--- config.mk ---
export PLATFORM = asap7
export DESIGN_NAME = seg_carry_adder
export DESIGN_NICKNAME = d
export VERILOG_FILES = /design/src/rtl/seg_adder_pkg.sv /design/src/rtl/seg_add_slice.sv /design/src/rtl/seg_carry_adder.sv
export SDC_FILE = /design/constraint.sdc
export NUM_CORES = 1
export LEC_CHECK = 0
export ABC_AREA = 1
export BUFFER_PORTS_ARGS = -buffer_cell BUFx2_ASAP7_75t_R
export CAP_MARGIN = 10
export CORE_UTILIZATION = 28
export CORNER = TC
export CTS_BUF_LIST = BUFx4_ASAP7_75t_R BUFx8_ASAP7_75t_R BUFx16f_ASAP7_75t_R
export DETAILED_ROUTE_END_ITERATION = 12
export PLACE_DENSITY = 0.51
export SLEW_MARGIN = 20
export SYNTH_ARGS = -nofsm -noshare
export SYNTH_HDL_FRONTEND = slang
export SYNTH_HIERARCHICAL = 1
export SYNTH_MINIMUM_KEEP_SIZE = 0
export SYNTH_SLANG_ARGS = --single-unit
--- constraint.sdc ---
# times in ps, capacitances in fF
create_clock -name clk_i -period 520 [get_ports clk_i]
set_input_delay 26 -clock clk_i [delete_from_list [all_inputs] [get_ports clk_i]]
set_output_delay 26 -clock clk_i [all_outputs]
set_load 1 [all_outputs]
--- src/rtl/seg_adder_pkg.sv ---
// Shared types and helpers for the segmented carry adder.
// Holds the control state encoding and the segment count function.
package seg_adder_pkg;

  typedef enum logic [1:0] {
    IDLE,
    CALC,
    DONE
  } state_e;

  function automatic int nseg(
    input int width,
    input int seg_w
  );
    return (width + seg_w - 1) / seg_w;
  endfunction

endpackage

--- src/rtl/seg_add_slice.sv ---
// Combinational W-bit adder slice with carry in/out.
// One instance is time-shared across all segments.
module seg_add_slice #(
  parameter int W = 16
) (
  input  logic [W-1:0] a_i,
  input  logic [W-1:0] b_i,
  input  logic         cin_i,
  output logic [W-1:0] sum_o,
  output logic         cout_o
);

  assign {cout_o, sum_o} = a_i + b_i + {{(W-1){1'b0}}, cin_i};

endmodule

--- src/rtl/seg_carry_adder.sv ---
// Multi-cycle adder: one SEG_W segment per clock, registered carry.
// Define SEG_CARRY_ADDER_SUB_EN to add the sub_i (a-b) input.
module seg_carry_adder
  import seg_adder_pkg::*;
#(
  parameter int WIDTH = 32,
  parameter int SEG_W = 16
) (
  input  logic             clk_i,
  input  logic             rst_ni,
  input  logic             valid_i,
  output logic             ready_o,
  input  logic [WIDTH-1:0] a_i,
  input  logic [WIDTH-1:0] b_i,
  input  logic             cin_i,
`ifdef SEG_CARRY_ADDER_SUB_EN
  input  logic             sub_i,
`endif
  output logic             valid_o,
  input  logic             ready_i,
  output logic [WIDTH-1:0] res_o,
  output logic             cout_o,
  output logic             ovf_o
);

  localparam int NSEG   = nseg(WIDTH, SEG_W);
  localparam int LAST_W = WIDTH - (NSEG - 1) * SEG_W;
  localparam int CNT_W  = $clog2(NSEG + 1);

  state_e             state_q, state_d;
  logic [CNT_W-1:0]   seg_cnt_q, seg_cnt_d;
  logic               carry_q, carry_d;
  logic [WIDTH-1:0]   a_q, a_d;
  logic [WIDTH-1:0]   b_q, b_d;
  logic [WIDTH-1:0]   res_q, res_d;
  logic               cout_q, cout_d;
  logic               ovf_q, ovf_d;

  logic [SEG_W-1:0]   a_seg, b_seg, sum;
  logic               slice_cout;
  logic [SEG_W:0]     full;
  logic               last_seg;
  logic               seg_carry;

  // Pick the operand bits of the active segment; pad short tail with 0
  always_comb begin
    a_seg = '0;
    b_seg = '0;
    for (int i = 0; i < WIDTH; i++) begin
      if (i / SEG_W == int'(seg_cnt_q)) begin
        a_seg[i % SEG_W] = a_q[i];
        b_seg[i % SEG_W] = b_q[i];
      end
    end
  end

  seg_add_slice #(
    .W(SEG_W)
  ) u_slice (
    .a_i   (a_seg),
    .b_i   (b_seg),
    .cin_i (carry_q),
    .sum_o (sum),
    .cout_o(slice_cout)
  );

  assign full     = {slice_cout, sum};
  assign last_seg = (seg_cnt_q == CNT_W'(NSEG - 1));
  // Zero-padded tail: its carry lands at bit LAST_W of the slice sum
  assign seg_carry = last_seg ? full[LAST_W] : full[SEG_W];

  // Next-state, operand capture and per-segment result update
  always_comb begin
    state_d   = state_q;
    seg_cnt_d = seg_cnt_q;
    carry_d   = carry_q;
    a_d       = a_q;
    b_d       = b_q;
    res_d     = res_q;
    cout_d    = cout_q;
    ovf_d     = ovf_q;
    unique case (state_q)
      IDLE: begin
        if (valid_i) begin
          a_d       = a_i;
`ifdef SEG_CARRY_ADDER_SUB_EN
          b_d       = sub_i ? ~b_i : b_i;
          carry_d   = sub_i ? 1'b1 : cin_i;
`else
          b_d       = b_i;
          carry_d   = cin_i;
`endif
          seg_cnt_d = '0;
          state_d   = CALC;
        end
      end
      CALC: begin
        for (int i = 0; i < WIDTH; i++) begin
          if (i / SEG_W == int'(seg_cnt_q)) begin
            res_d[i] = sum[i % SEG_W];
          end
        end
        carry_d   = seg_carry;
        seg_cnt_d = seg_cnt_q + CNT_W'(1);
        if (last_seg) begin
          cout_d  = seg_carry;
          ovf_d   = (a_q[WIDTH-1] == b_q[WIDTH-1]) &&
                    (sum[LAST_W-1] != a_q[WIDTH-1]);
          state_d = DONE;
        end
      end
      DONE: begin
        if (ready_i) begin
          state_d = IDLE;
        end
      end
      default: state_d = IDLE;
    endcase
  end

  // State and datapath registers
  always_ff @(posedge clk_i or negedge rst_ni) begin
    if (!rst_ni) begin
      state_q   <= IDLE;
      seg_cnt_q <= '0;
      carry_q   <= 1'b0;
      a_q       <= '0;
      b_q       <= '0;
      res_q     <= '0;
      cout_q    <= 1'b0;
      ovf_q     <= 1'b0;
    end else begin
      state_q   <= state_d;
      seg_cnt_q <= seg_cnt_d;
      carry_q   <= carry_d;
      a_q       <= a_d;
      b_q       <= b_d;
      res_q     <= res_d;
      cout_q    <= cout_d;
      ovf_q     <= ovf_d;
    end
  end

  assign ready_o = (state_q == IDLE);
  assign valid_o = (state_q == DONE);
  assign res_o   = res_q;
  assign cout_o  = cout_q;
  assign ovf_o   = ovf_q;

endmodule

==> run_results.csv, run 1 <==
group,metric,value,unit
die,die_h,20.80,microns
global_routing,first_global_vias,6354,
timing,finalClockSkew,8.448,ps
pwr,pwr-share-seq,25.6,%
clock_network,htree_num_levels,3,
layout,num-fill-cells,1759,
die,pin_count,105,
timing,maxSlewViolCount,0,
die,die_x,20.80,microns
pwr,leakage,0.08238,uW
die,rows,69,
clock_network,clk_latency,71,ps
yosys,ys_top_cells_by_area,"DFFASRHQNx1 (39%), NAND2x1 (13%), OAI21x1 (11%)",
clock_network,numCtsBuffers,9,
timing,setup_viol,0,
routing,viasPerCell,5.659,
routing,drc_errors,0,
worst_setup_path,cp.required,569,ps
layout,area_delta_synth_final,28.21,%
pwr,clockPowerShare,7.1,%
die,initial_core_util,28.33,%
timing,rsz0062_at_grt,"no",
clock_network,cts_setup_buffers,0,
min_path,holdCritPathClass,"input port to flop",
pwr,p_per_area,14900,nW/um^2
timing,relSlewSlack,57.55,%
clock_network,clock_sinks,103,
layout,final_nets,1144,
clock_network,cts_tree,"built",
yosys,avgSynthCellArea,0.1364,sq um
timing,finalSetupTns,0,ps
yosys,yosys.area.top_type,"DFFASRHQNx1",
place,post_dp_cell_area,112.4,sq um
layout,drive_gt1_share,32.37,%
timing,final-hold-violation-count,0,
pwr,p_comb_share,67.3,%
min_path,hold_path_depth,5,
global_routing,grt_max_degree,63,
layout,n_antenna_cell,0,
place,gp_congestion,0.5544,
clock_network,root_buffer,"BUFx4",
yosys,yosysWarnings,33,
yosys,ys_ff_latch,103,
place,port_buffers,104,
timing,finalCriticalPeriod,455.4,ps
clock_network,hold_buffers,134,
pwr,irDropWorstVdd,0.003615,V
yosys,ys_types,31,
place,place_hpwl,1.512,mm
routing,ant_nets,0,
layout,instances_no_fill,1216,
worst_setup_path,startpoint_type,"flop",
timing,fmax,2196,MHz
routing,drt-total-wl,1.960,mm
run_status,status,"finished clean",
worst_setup_path,crit_fanout,23,
place,dp_cells,1042,
routing,first_pass_iters,4,
run,cap_violations,0,
yosys,yosysTopAreaCellShare,39.48,%
timing,tightest_slew,135.9,ps
global_routing,grt_overflow_total,0,
die,dieArea,432.4,sq um
worst_setup_path,worst-setup-path-type,"flop to flop",
pwr,power,1889,uW
timing,fin_crit_sh,87.58,%
global_routing,track_usage,5.637,%
routing,wl_per_cell,1.612,microns
yosys,synth_seq_area_share,39.48,%
routing,drt_iter0_markers,131,
die,coreArea,349.1,sq um
clock_network,clk_path_buf_depth,2,
routing,vias,6881,
yosys,synthCells,725,
worst_setup_path,cp-end-kind,"flop",
layout,fin_area,126.8,sq um
worst_setup_path,cp.arrival,505,ps
clock_network,clkTransAtPathRegs,38,ps
yosys,syn-cell-area,98.91,sq um
pwr,swShare,49.97,%
pwr,p_int,945.1,uW
worst_setup_path,rr_worst_depth,11,
global_routing,grt_pass1_wl,3.158,mm
pwr,power.switching,943.9,uW
timing,whs,3.443,ps
clock_network,post_cts_resized,0,
==> metrics by stage <==
step / setup WS (ps) / utilization [%]
6_report: 64.58 / 36.33
4_1_cts: 54.19 / 35.56
5_1_grt: 43.58 / 36.33
2_1_floorplan: 70.98 / -
3_3_place_gp: 60.87 / 32.21
3_5_place_dp: 55.99 / 32.21
==> final cells by class <==
class | count | area, sq um | area share [%]
Tie cell | 103 | 4.505 | 3.553
Tap cell | 138 | 4.024 | 3.173
Multi-Input combinational cell | 461 | 50.84 | 40.09
Clock inverter | 6 | 0.9185 | 0.7243
Inverter | 126 | 5.570 | 4.392
Timing Repair Buffer | 269 | 20.89 | 16.47
Sequential cell | 103 | 39.05 | 30.79
Clock buffer | 10 | 1.021 | 0.8048
==> cells in the mapped netlist, drive strengths merged <==
library cell,n
BUF,34
AOI22,1
FA,2
XNOR2,13
NAND2,161
AND3,1
AOI21,19
INV,126
AO21,45
AND2,4
AO22,32
NOR3,2
NOR2,43
OAI21,90
OAI22,1
TIEHI,1
OA21,2
DFFASRHQN,103
NAND3,21
XOR2,24
==> placed cells by master (no fill, tap or decap), types with 22 or more instances in the layout <==
cell type,Yosys,routed
BUFx2,12,257
AO22x1,32,32
NOR2x1,40,40
TIEHIx1,1,103
INVx1,123,123
NAND2x1,148,148
DFFASRHQNx1,103,103
AO21x1,42,42
XOR2x2,22,22
OAI21x1,90,90
==> registers in the layout, indices dropped and copies added, names as in the netlist <==
signal and cells:
a_q 32, b_q 32, carry_q 1, cout_o 1, ovf_o 1, res_o 32, seg_cnt_q 2, state_q 2
==> worst paths after layout <==
check	startpoint	to	slack, ps
hold / removal	b_i[1]	b_q[1]	3
hold reg to reg	b_q[20]	b_q[20]	55
min in group asynchronous	rst_ni	res_o[12]	7
max in group asynchronous	rst_ni	b_q[31]	374
setup reg to reg	seg_cnt_q[0]	res_o[10]	65
setup / recovery	seg_cnt_q[0]	res_o[10]	65
==> per-layer routing <==
layer	part of all wire (%)	GRT usage, %	wire length [microns]	vias up
M2	48	14.77	936	3740
M7	0.051	0	1	-
M5	2.1	1.157	41	2
M4	6.7	1.867	131	44
M6	0	0	0	2
M1	-	-	-	2850
M3	43	9.904	849	243
==> worst max-delay path, cell delays in order (launching register included) <==
cell and delay [ps]:
DFFASRHQNx1 87, AND2x2 52, AO22x1 43, FAx1 42, INVx1 29, FAx1 49
NOR3x1 45, OAI21x1 22, NAND3x1 17, NAND2x2 16, NAND3x1 13, NAND2x1 17
==> power by group through the flow <==
stage	registers [uW]	logic, uW	clock network (uW)
after global routing	492	1350	145
after CTS	485	1270	139
final	483	1270	135
after detailed placement	494	1250	0
after global placement	493	1240	0
after floorplan	470	1130	0
==> kinds of logic (layout without fill, tap and decap cells) <==
| kind of cell | count (synthesis) | count (layout) | synth area share [%] |
|---|---|---|---|
| simple gates | 232 | 232 | 23.33 |
| compound gates | 190 | 190 | 21.62 |
| buf+inv | 160 | 411 | 9.080 |
| flops | 103 | 103 | 39.48 |
| xor+xnor | 37 | 37 | 6.029 |
| fa+ha+maj | 2 | 2 | 0.4127 |
| other cells | 1 | 103 | 0.04422 |
Power figures use the tool's default switching activity.
==> inputs of run 2 (changes only) <==
==> constraint.sdc (replaced) <==
# times in ps, capacitances in fF
create_clock -name clk_i -period 520 [get_ports clk_i]
set_input_delay 52 -clock clk_i [delete_from_list [all_inputs] [get_ports clk_i]]
set_output_delay 52 -clock clk_i [all_outputs]
set_load 1 [all_outputs]
==> run_results.csv, run 2 (synthesis results as in run 1) <==
group,metric,value,unit
place,gp_congestion,0.5492,
layout,instances_no_fill,1126,
routing,drc_errors,0,
clock_network,clkTransAtPathRegs,36,ps
global_routing,grt_pass1_wl,3.164,mm
die,coreArea,349.1,sq um
timing,fin_crit_sh,87.48,%
worst_setup_path,startpoint_type,"flop",
worst_setup_path,crit_fanout,23,
worst_setup_path,worst-setup-path-type,"flop to flop",
place,place_hpwl,1.520,mm
place,post-place-ws,57.47,ps
layout,final_cell_mix,"BUFx2 (168), NAND2x1 (148), INVx1 (123), DFFASRHQNx1 (103), TIEHIx1 (103)",
die,pin_count,105,
layout,final_nets,1054,
routing,wl_per_cell,1.714,microns
worst_setup_path,critPathBufInv,1,
routing,viasPerCell,5.742,
layout,n_antenna_cell,0,
worst_setup_path,critPathSlowestCell,"DFFASRHQNx1",
layout,num-fill-cells,1763,
routing,drt-total-wl,1.930,mm
run,cap_violations,0,
worst_setup_path,crit_start,"seg_cnt_q[0]",
layout,area_delta_synth_final,21.45,%
die,die_x,20.80,microns
clock_network,cts_tree,"built",
place,port_buffers,104,
clock_network,clk_path_buf_depth,2,
timing,maxSlewViolCount,0,
routing,ant_nets,0,
worst_setup_path,cp.arrival,506,ps
timing,finalClockSkew,8.231,ps
clock_network,root_buffer,"BUFx4",
global_routing,grt_overflow_total,0,
timing,final-hold-violation-count,1,
worst_setup_path,r2r-start,"seg_cnt_q[0]",
timing,relSlewSlack,40.22,%
layout,drive_gt1_share,26.21,%
clock_network,htree_num_levels,3,
global_routing,busiest_layer,"M2",
global_routing,first_global_vias,6268,
place,dp_cells,1043,
worst_setup_path,cp-end-kind,"flop",
timing,tightest_slew,191.3,ps
timing,rsz0062_at_grt,"no",
timing,finalCriticalPeriod,454.9,ps
clock_network,numCtsBuffers,9,
min_path,holdCritPathClass,"input port to async pin",
global_routing,track_usage,5.660,%
routing,vias,6465,
timing,fin_ws,65.12,ps
run_status,status,"complete, but fails checks",
global_routing,grt_max_degree,54,
timing,setup_viol,0,
worst_setup_path,critPathMaxStageDelay,88,ps
global_routing,grt.m3_usage,9.697,%
run_status,violations,"hold timing",
routing,drt_iter0_markers,95,
routing,first_pass_iters,3,
die,initial_core_util,28.33,%
worst_setup_path,cp_top_family,"simple AND/OR/NAND/NOR gates",
die,dieArea,432.4,sq um
global_routing,m2_usage,15.20,%
die,die_h,20.80,microns
worst_setup_path,path_cells,"AND2x2 > AO22x1 > FAx1 > INVx1 > FAx1 > NOR3x1 > OAI21x1 > NAND3x1 > NAND2x2 > NAND3x1 > NAND2x1",
timing,whs,-0.08498,ps
global_routing,grt_use_m4,1.759,%
clock_network,clock_sinks,103,
die,rows,69,
worst_setup_path,cp.required,571,ps
layout,final_common_cell,"BUFx2",
clock_network,clk_latency,72,ps
timing,finalSetupTns,0,ps
timing,fmax,2198,MHz
layout,postLayoutCoreUtil,34.41,%
clock_network,cts_setup_buffers,0,
run 2: changes by cell type in the layout (fill, tap and decap cells not counted), moves of 2 or more:
cell          before  now
BUFx16f            3    1
CKINVDCx6p67       0    2
BUFx2            257  168
INVx6              3    1
run 2: final cells by class:
type                    count  area [sq um]  area share (%)
multi-input cells         461         50.84           42.32
inverters                 126         5.570           4.636
repair buffers            179         13.76           11.46
clock inverters             6         1.356           1.129
clock buffers              10         1.021          0.8496
tie cells                 103         4.505           3.750
well taps                 138         4.024           3.350
flip-flops and latches    103         39.05           32.50
run 2: timing repair:
action,in CTS,in global routing
endpoints found under the hold margin,64,1
setup endpoints to repair,0,0
resized for setup,0,0
hold buffers,64,1
run 2: path summary, 6_finish.rpt:
kind	end	slack (ps)	cells after the start
setup reg to reg	res_o[14]	65	11
hold / removal	res_o[13]	-0.08	1
hold reg to reg	b_q[25]	54	1
max in group asynchronous	a_q[4]	410	2
min in group clk_i	carry_q	9	5
setup / recovery	res_o[14]	65	11
run 2: metal layers:
layer	wire (microns)	part of all wire, %	vias up
M6	0	0	0
M5	38	2.0	0
M4	114	5.9	42
M7	0	0	-
M3	817	42	220
M1	-	-	2670
M2	960	50	3533
run 2: through the flow:
stage	hold WS, ps	instance area, sq um
after floorplan	30.84	103.4
after global placement	56.64	112.5
after detailed placement	56.97	112.5
after CTS	0.4399	119.5
after global routing	3.341	120.1
final	-0.08498	120.1
Power of run 2 is left out: the tool's default activity adds up to more than one toggle a clock period on the data nets, which glitch-free logic cannot reach.
==> inputs of run 3 (changes only) <==
--- a/config.mk
+++ b/config.mk
@@ -12,10 +12,11 @@
 export CORNER = TC
 export CTS_BUF_LIST = BUFx4_ASAP7_75t_R BUFx8_ASAP7_75t_R BUFx16f_ASAP7_75t_R
 export DETAILED_ROUTE_END_ITERATION = 12
-export PLACE_DENSITY = 0.51
+export HOLD_SLACK_MARGIN = 5.0
 export SLEW_MARGIN = 20
 export SYNTH_ARGS = -nofsm -noshare
 export SYNTH_HDL_FRONTEND = slang
 export SYNTH_HIERARCHICAL = 1
 export SYNTH_MINIMUM_KEEP_SIZE = 0
 export SYNTH_SLANG_ARGS = --single-unit
+export TNS_END_PERCENT = 5
==> run_results.csv, run 3 (synthesis results as in run 1) <==
group,metric,value,unit
global_routing,grt_pass1_wl,3.090,mm
routing,ant_nets,0,
global_routing,track_usage,5.518,%
timing,tightest_slew,220.5,ps
routing,first_pass_iters,4,
clock_network,cts_tree,"built",
worst_setup_path,r2r-start,"seg_cnt_q[0]",
global_routing,grt.m3_usage,9.752,%
worst_setup_path,regToRegEndpoint,"res_o[14]",
layout,final_nets,1053,
routing,drt-total-wl,1.905,mm
die,die_x,20.80,microns
place,place_hpwl,1.494,mm
worst_setup_path,cp.required,570,ps
global_routing,first_global_vias,6229,
timing,fin_crit_sh,88.96,%
worst_setup_path,crit_start,"seg_cnt_q[0]",
timing,finalCriticalPeriod,462.6,ps
worst_setup_path,critPathBufInv,1,
clock_network,clock_sinks,103,
die,coreArea,349.1,sq um
global_routing,grt_use_m4,1.867,%
layout,n_antenna_cell,0,
routing,vias,6543,
worst_setup_path,r2r_slack,57,ps
timing,finalClockSkew,7.647,ps
layout,final_cell_mix,"BUFx2 (168), NAND2x1 (148), INVx1 (123), DFFASRHQNx1 (103), TIEHIx1 (103)",
layout,final_common_cell,"BUFx2",
global_routing,m2_usage,14.50,%
run_status,status,"finished clean",
global_routing,grt_max_degree,60,
die,dieArea,432.4,sq um
timing,finalSetupTns,0,ps
worst_setup_path,critPathMaxStageDelay,87,ps
worst_setup_path,cp_top_family,"simple AND/OR/NAND/NOR gates",
timing,maxSlewViolCount,0,
worst_setup_path,crit_end,"res_o[14]",
die,initial_core_util,28.33,%
routing,viasPerCell,5.816,
routing,drt_iter0_markers,95,
layout,drive_gt1_share,26.14,%
clock_network,clk_path_buf_depth,2,
global_routing,grt_overflow_total,0,
place,gp_congestion,0.5484,
worst_setup_path,crit_fanout,28,
die,rows,69,
global_routing,busiest_layer,"M2",
min_path,holdCritPathClass,"input port to async pin",
worst_setup_path,cp.arrival,512,ps
timing,final-hold-violation-count,0,
layout,area_delta_synth_final,21.49,%
layout,seqCellArea,39.05,sq um
clock_network,post_cts_resized,0,
clock_network,clkTransAtPathRegs,33,ps
routing,drc_errors,0,
clock_network,numCtsBuffers,9,
run,cap_violations,0,
die,pin_count,105,
layout,num-fill-cells,1722,
clock_network,clk_latency,71,ps
clock_network,cts_setup_buffers,0,
worst_setup_path,critPathSlowestCell,"DFFASRHQNx1",
timing,relSlewSlack,31.10,%
worst_setup_path,path_cells,"AND2x2 > AO22x1 > FAx1 > INVx1 > FAx1 > NOR3x1 > OAI21x1 > NAND3x1 > NAND2x2 > NAND3x1 > NAND2x1",
worst_setup_path,cp-end-kind,"flop",
clock_network,root_buffer,"BUFx4",
layout,multi_input_area,50.84,sq um
worst_setup_path,rr_worst_depth,11,
worst_setup_path,timing.critical_path.depth,11,
clock_network,htree_num_levels,3,
timing,fmax,2162,MHz
timing,rsz0062_at_grt,"no",
place,port_buffers,104,
timing,setup_viol,0,
routing,wl_per_cell,1.693,microns
worst_setup_path,startpoint_type,"flop",
die,die_h,20.80,microns
worst_setup_path,worst-setup-path-type,"flop to flop",
==> run 3: metal layers <==
layer  wire [microns]  vias up  share of wire [%]
M6                  0        0                  0
M7                  0        -                  0
M3                829      269                 44
M2                897     3562                 47
M4                143       42                7.5
M5                 35        0                1.8
M1                  -     2670                  -
==> run 3: worst register-to-register path: stages, from the launching register on <==
cell and delay, ps:
DFFASRHQNx1 87, AND2x2 58, AO22x1 47, FAx1 43, INVx1 30, FAx1 49
NOR3x1 44, OAI21x1 22, NAND3x1 17, NAND2x2 16, NAND3x1 13, NAND2x1 17
==> run 3: layout make-up <==
| type | instances | share of cell area (%) |
|---|---|---|
| Tap cell | 138 | 3.349 |
| Clock buffer | 10 | 0.8493 |
| Inverter | 126 | 4.635 |
| Sequential cell | 103 | 32.49 |
| Tie cell | 103 | 3.749 |
| Clock inverter | 6 | 1.116 |
| Timing Repair Buffer | 178 | 11.50 |
| Multi-Input combinational cell | 461 | 42.31 |
==> run 3: worst min-delay path by stage <==
stage | start | endpoint | slack [ps] | cells after the start
5_1_grt | a_i[10] | a_q[10] | 8 | 4
3_5_place_dp | b_q[24] | b_q[24] | 57 | 1
3_3_place_gp | b_q[13] | b_q[13] | 57 | 1
2_1_floorplan | rst_ni | a_q[0] | 31 | 0
6_report | rst_ni | res_o[11] | 4 | 1
4_1_cts | a_i[12] | a_q[12] | 10 | 4
==> run 3: timing repair <==
item | 4_1_cts | 5_1_grt
hold endpoints to repair | 65 | 0
hold buffers | 65 | 0
endpoints found under the setup margin | 0 | 0
==> run 3: metrics by stage <==
step / util [%] / hold WS [ps] / worst slack [ps] / area [sq um] / instances
2_1_floorplan: - / 30.84 / 70.98 / 103.4 / 827
3_3_place_gp: 32.21 / 56.55 / 54.84 / 112.4 / 1042
3_5_place_dp: 32.21 / 56.90 / 51.46 / 112.4 / 1042
4_1_cts: 34.24 / 10.09 / 47.42 / 119.5 / 1123
5_1_grt: 34.42 / 7.835 / 34.24 / 120.2 / 1125
6_report: 34.42 / 3.814 / 57.42 / 120.2 / 1125
Power of run 3 is left out for the same reason.
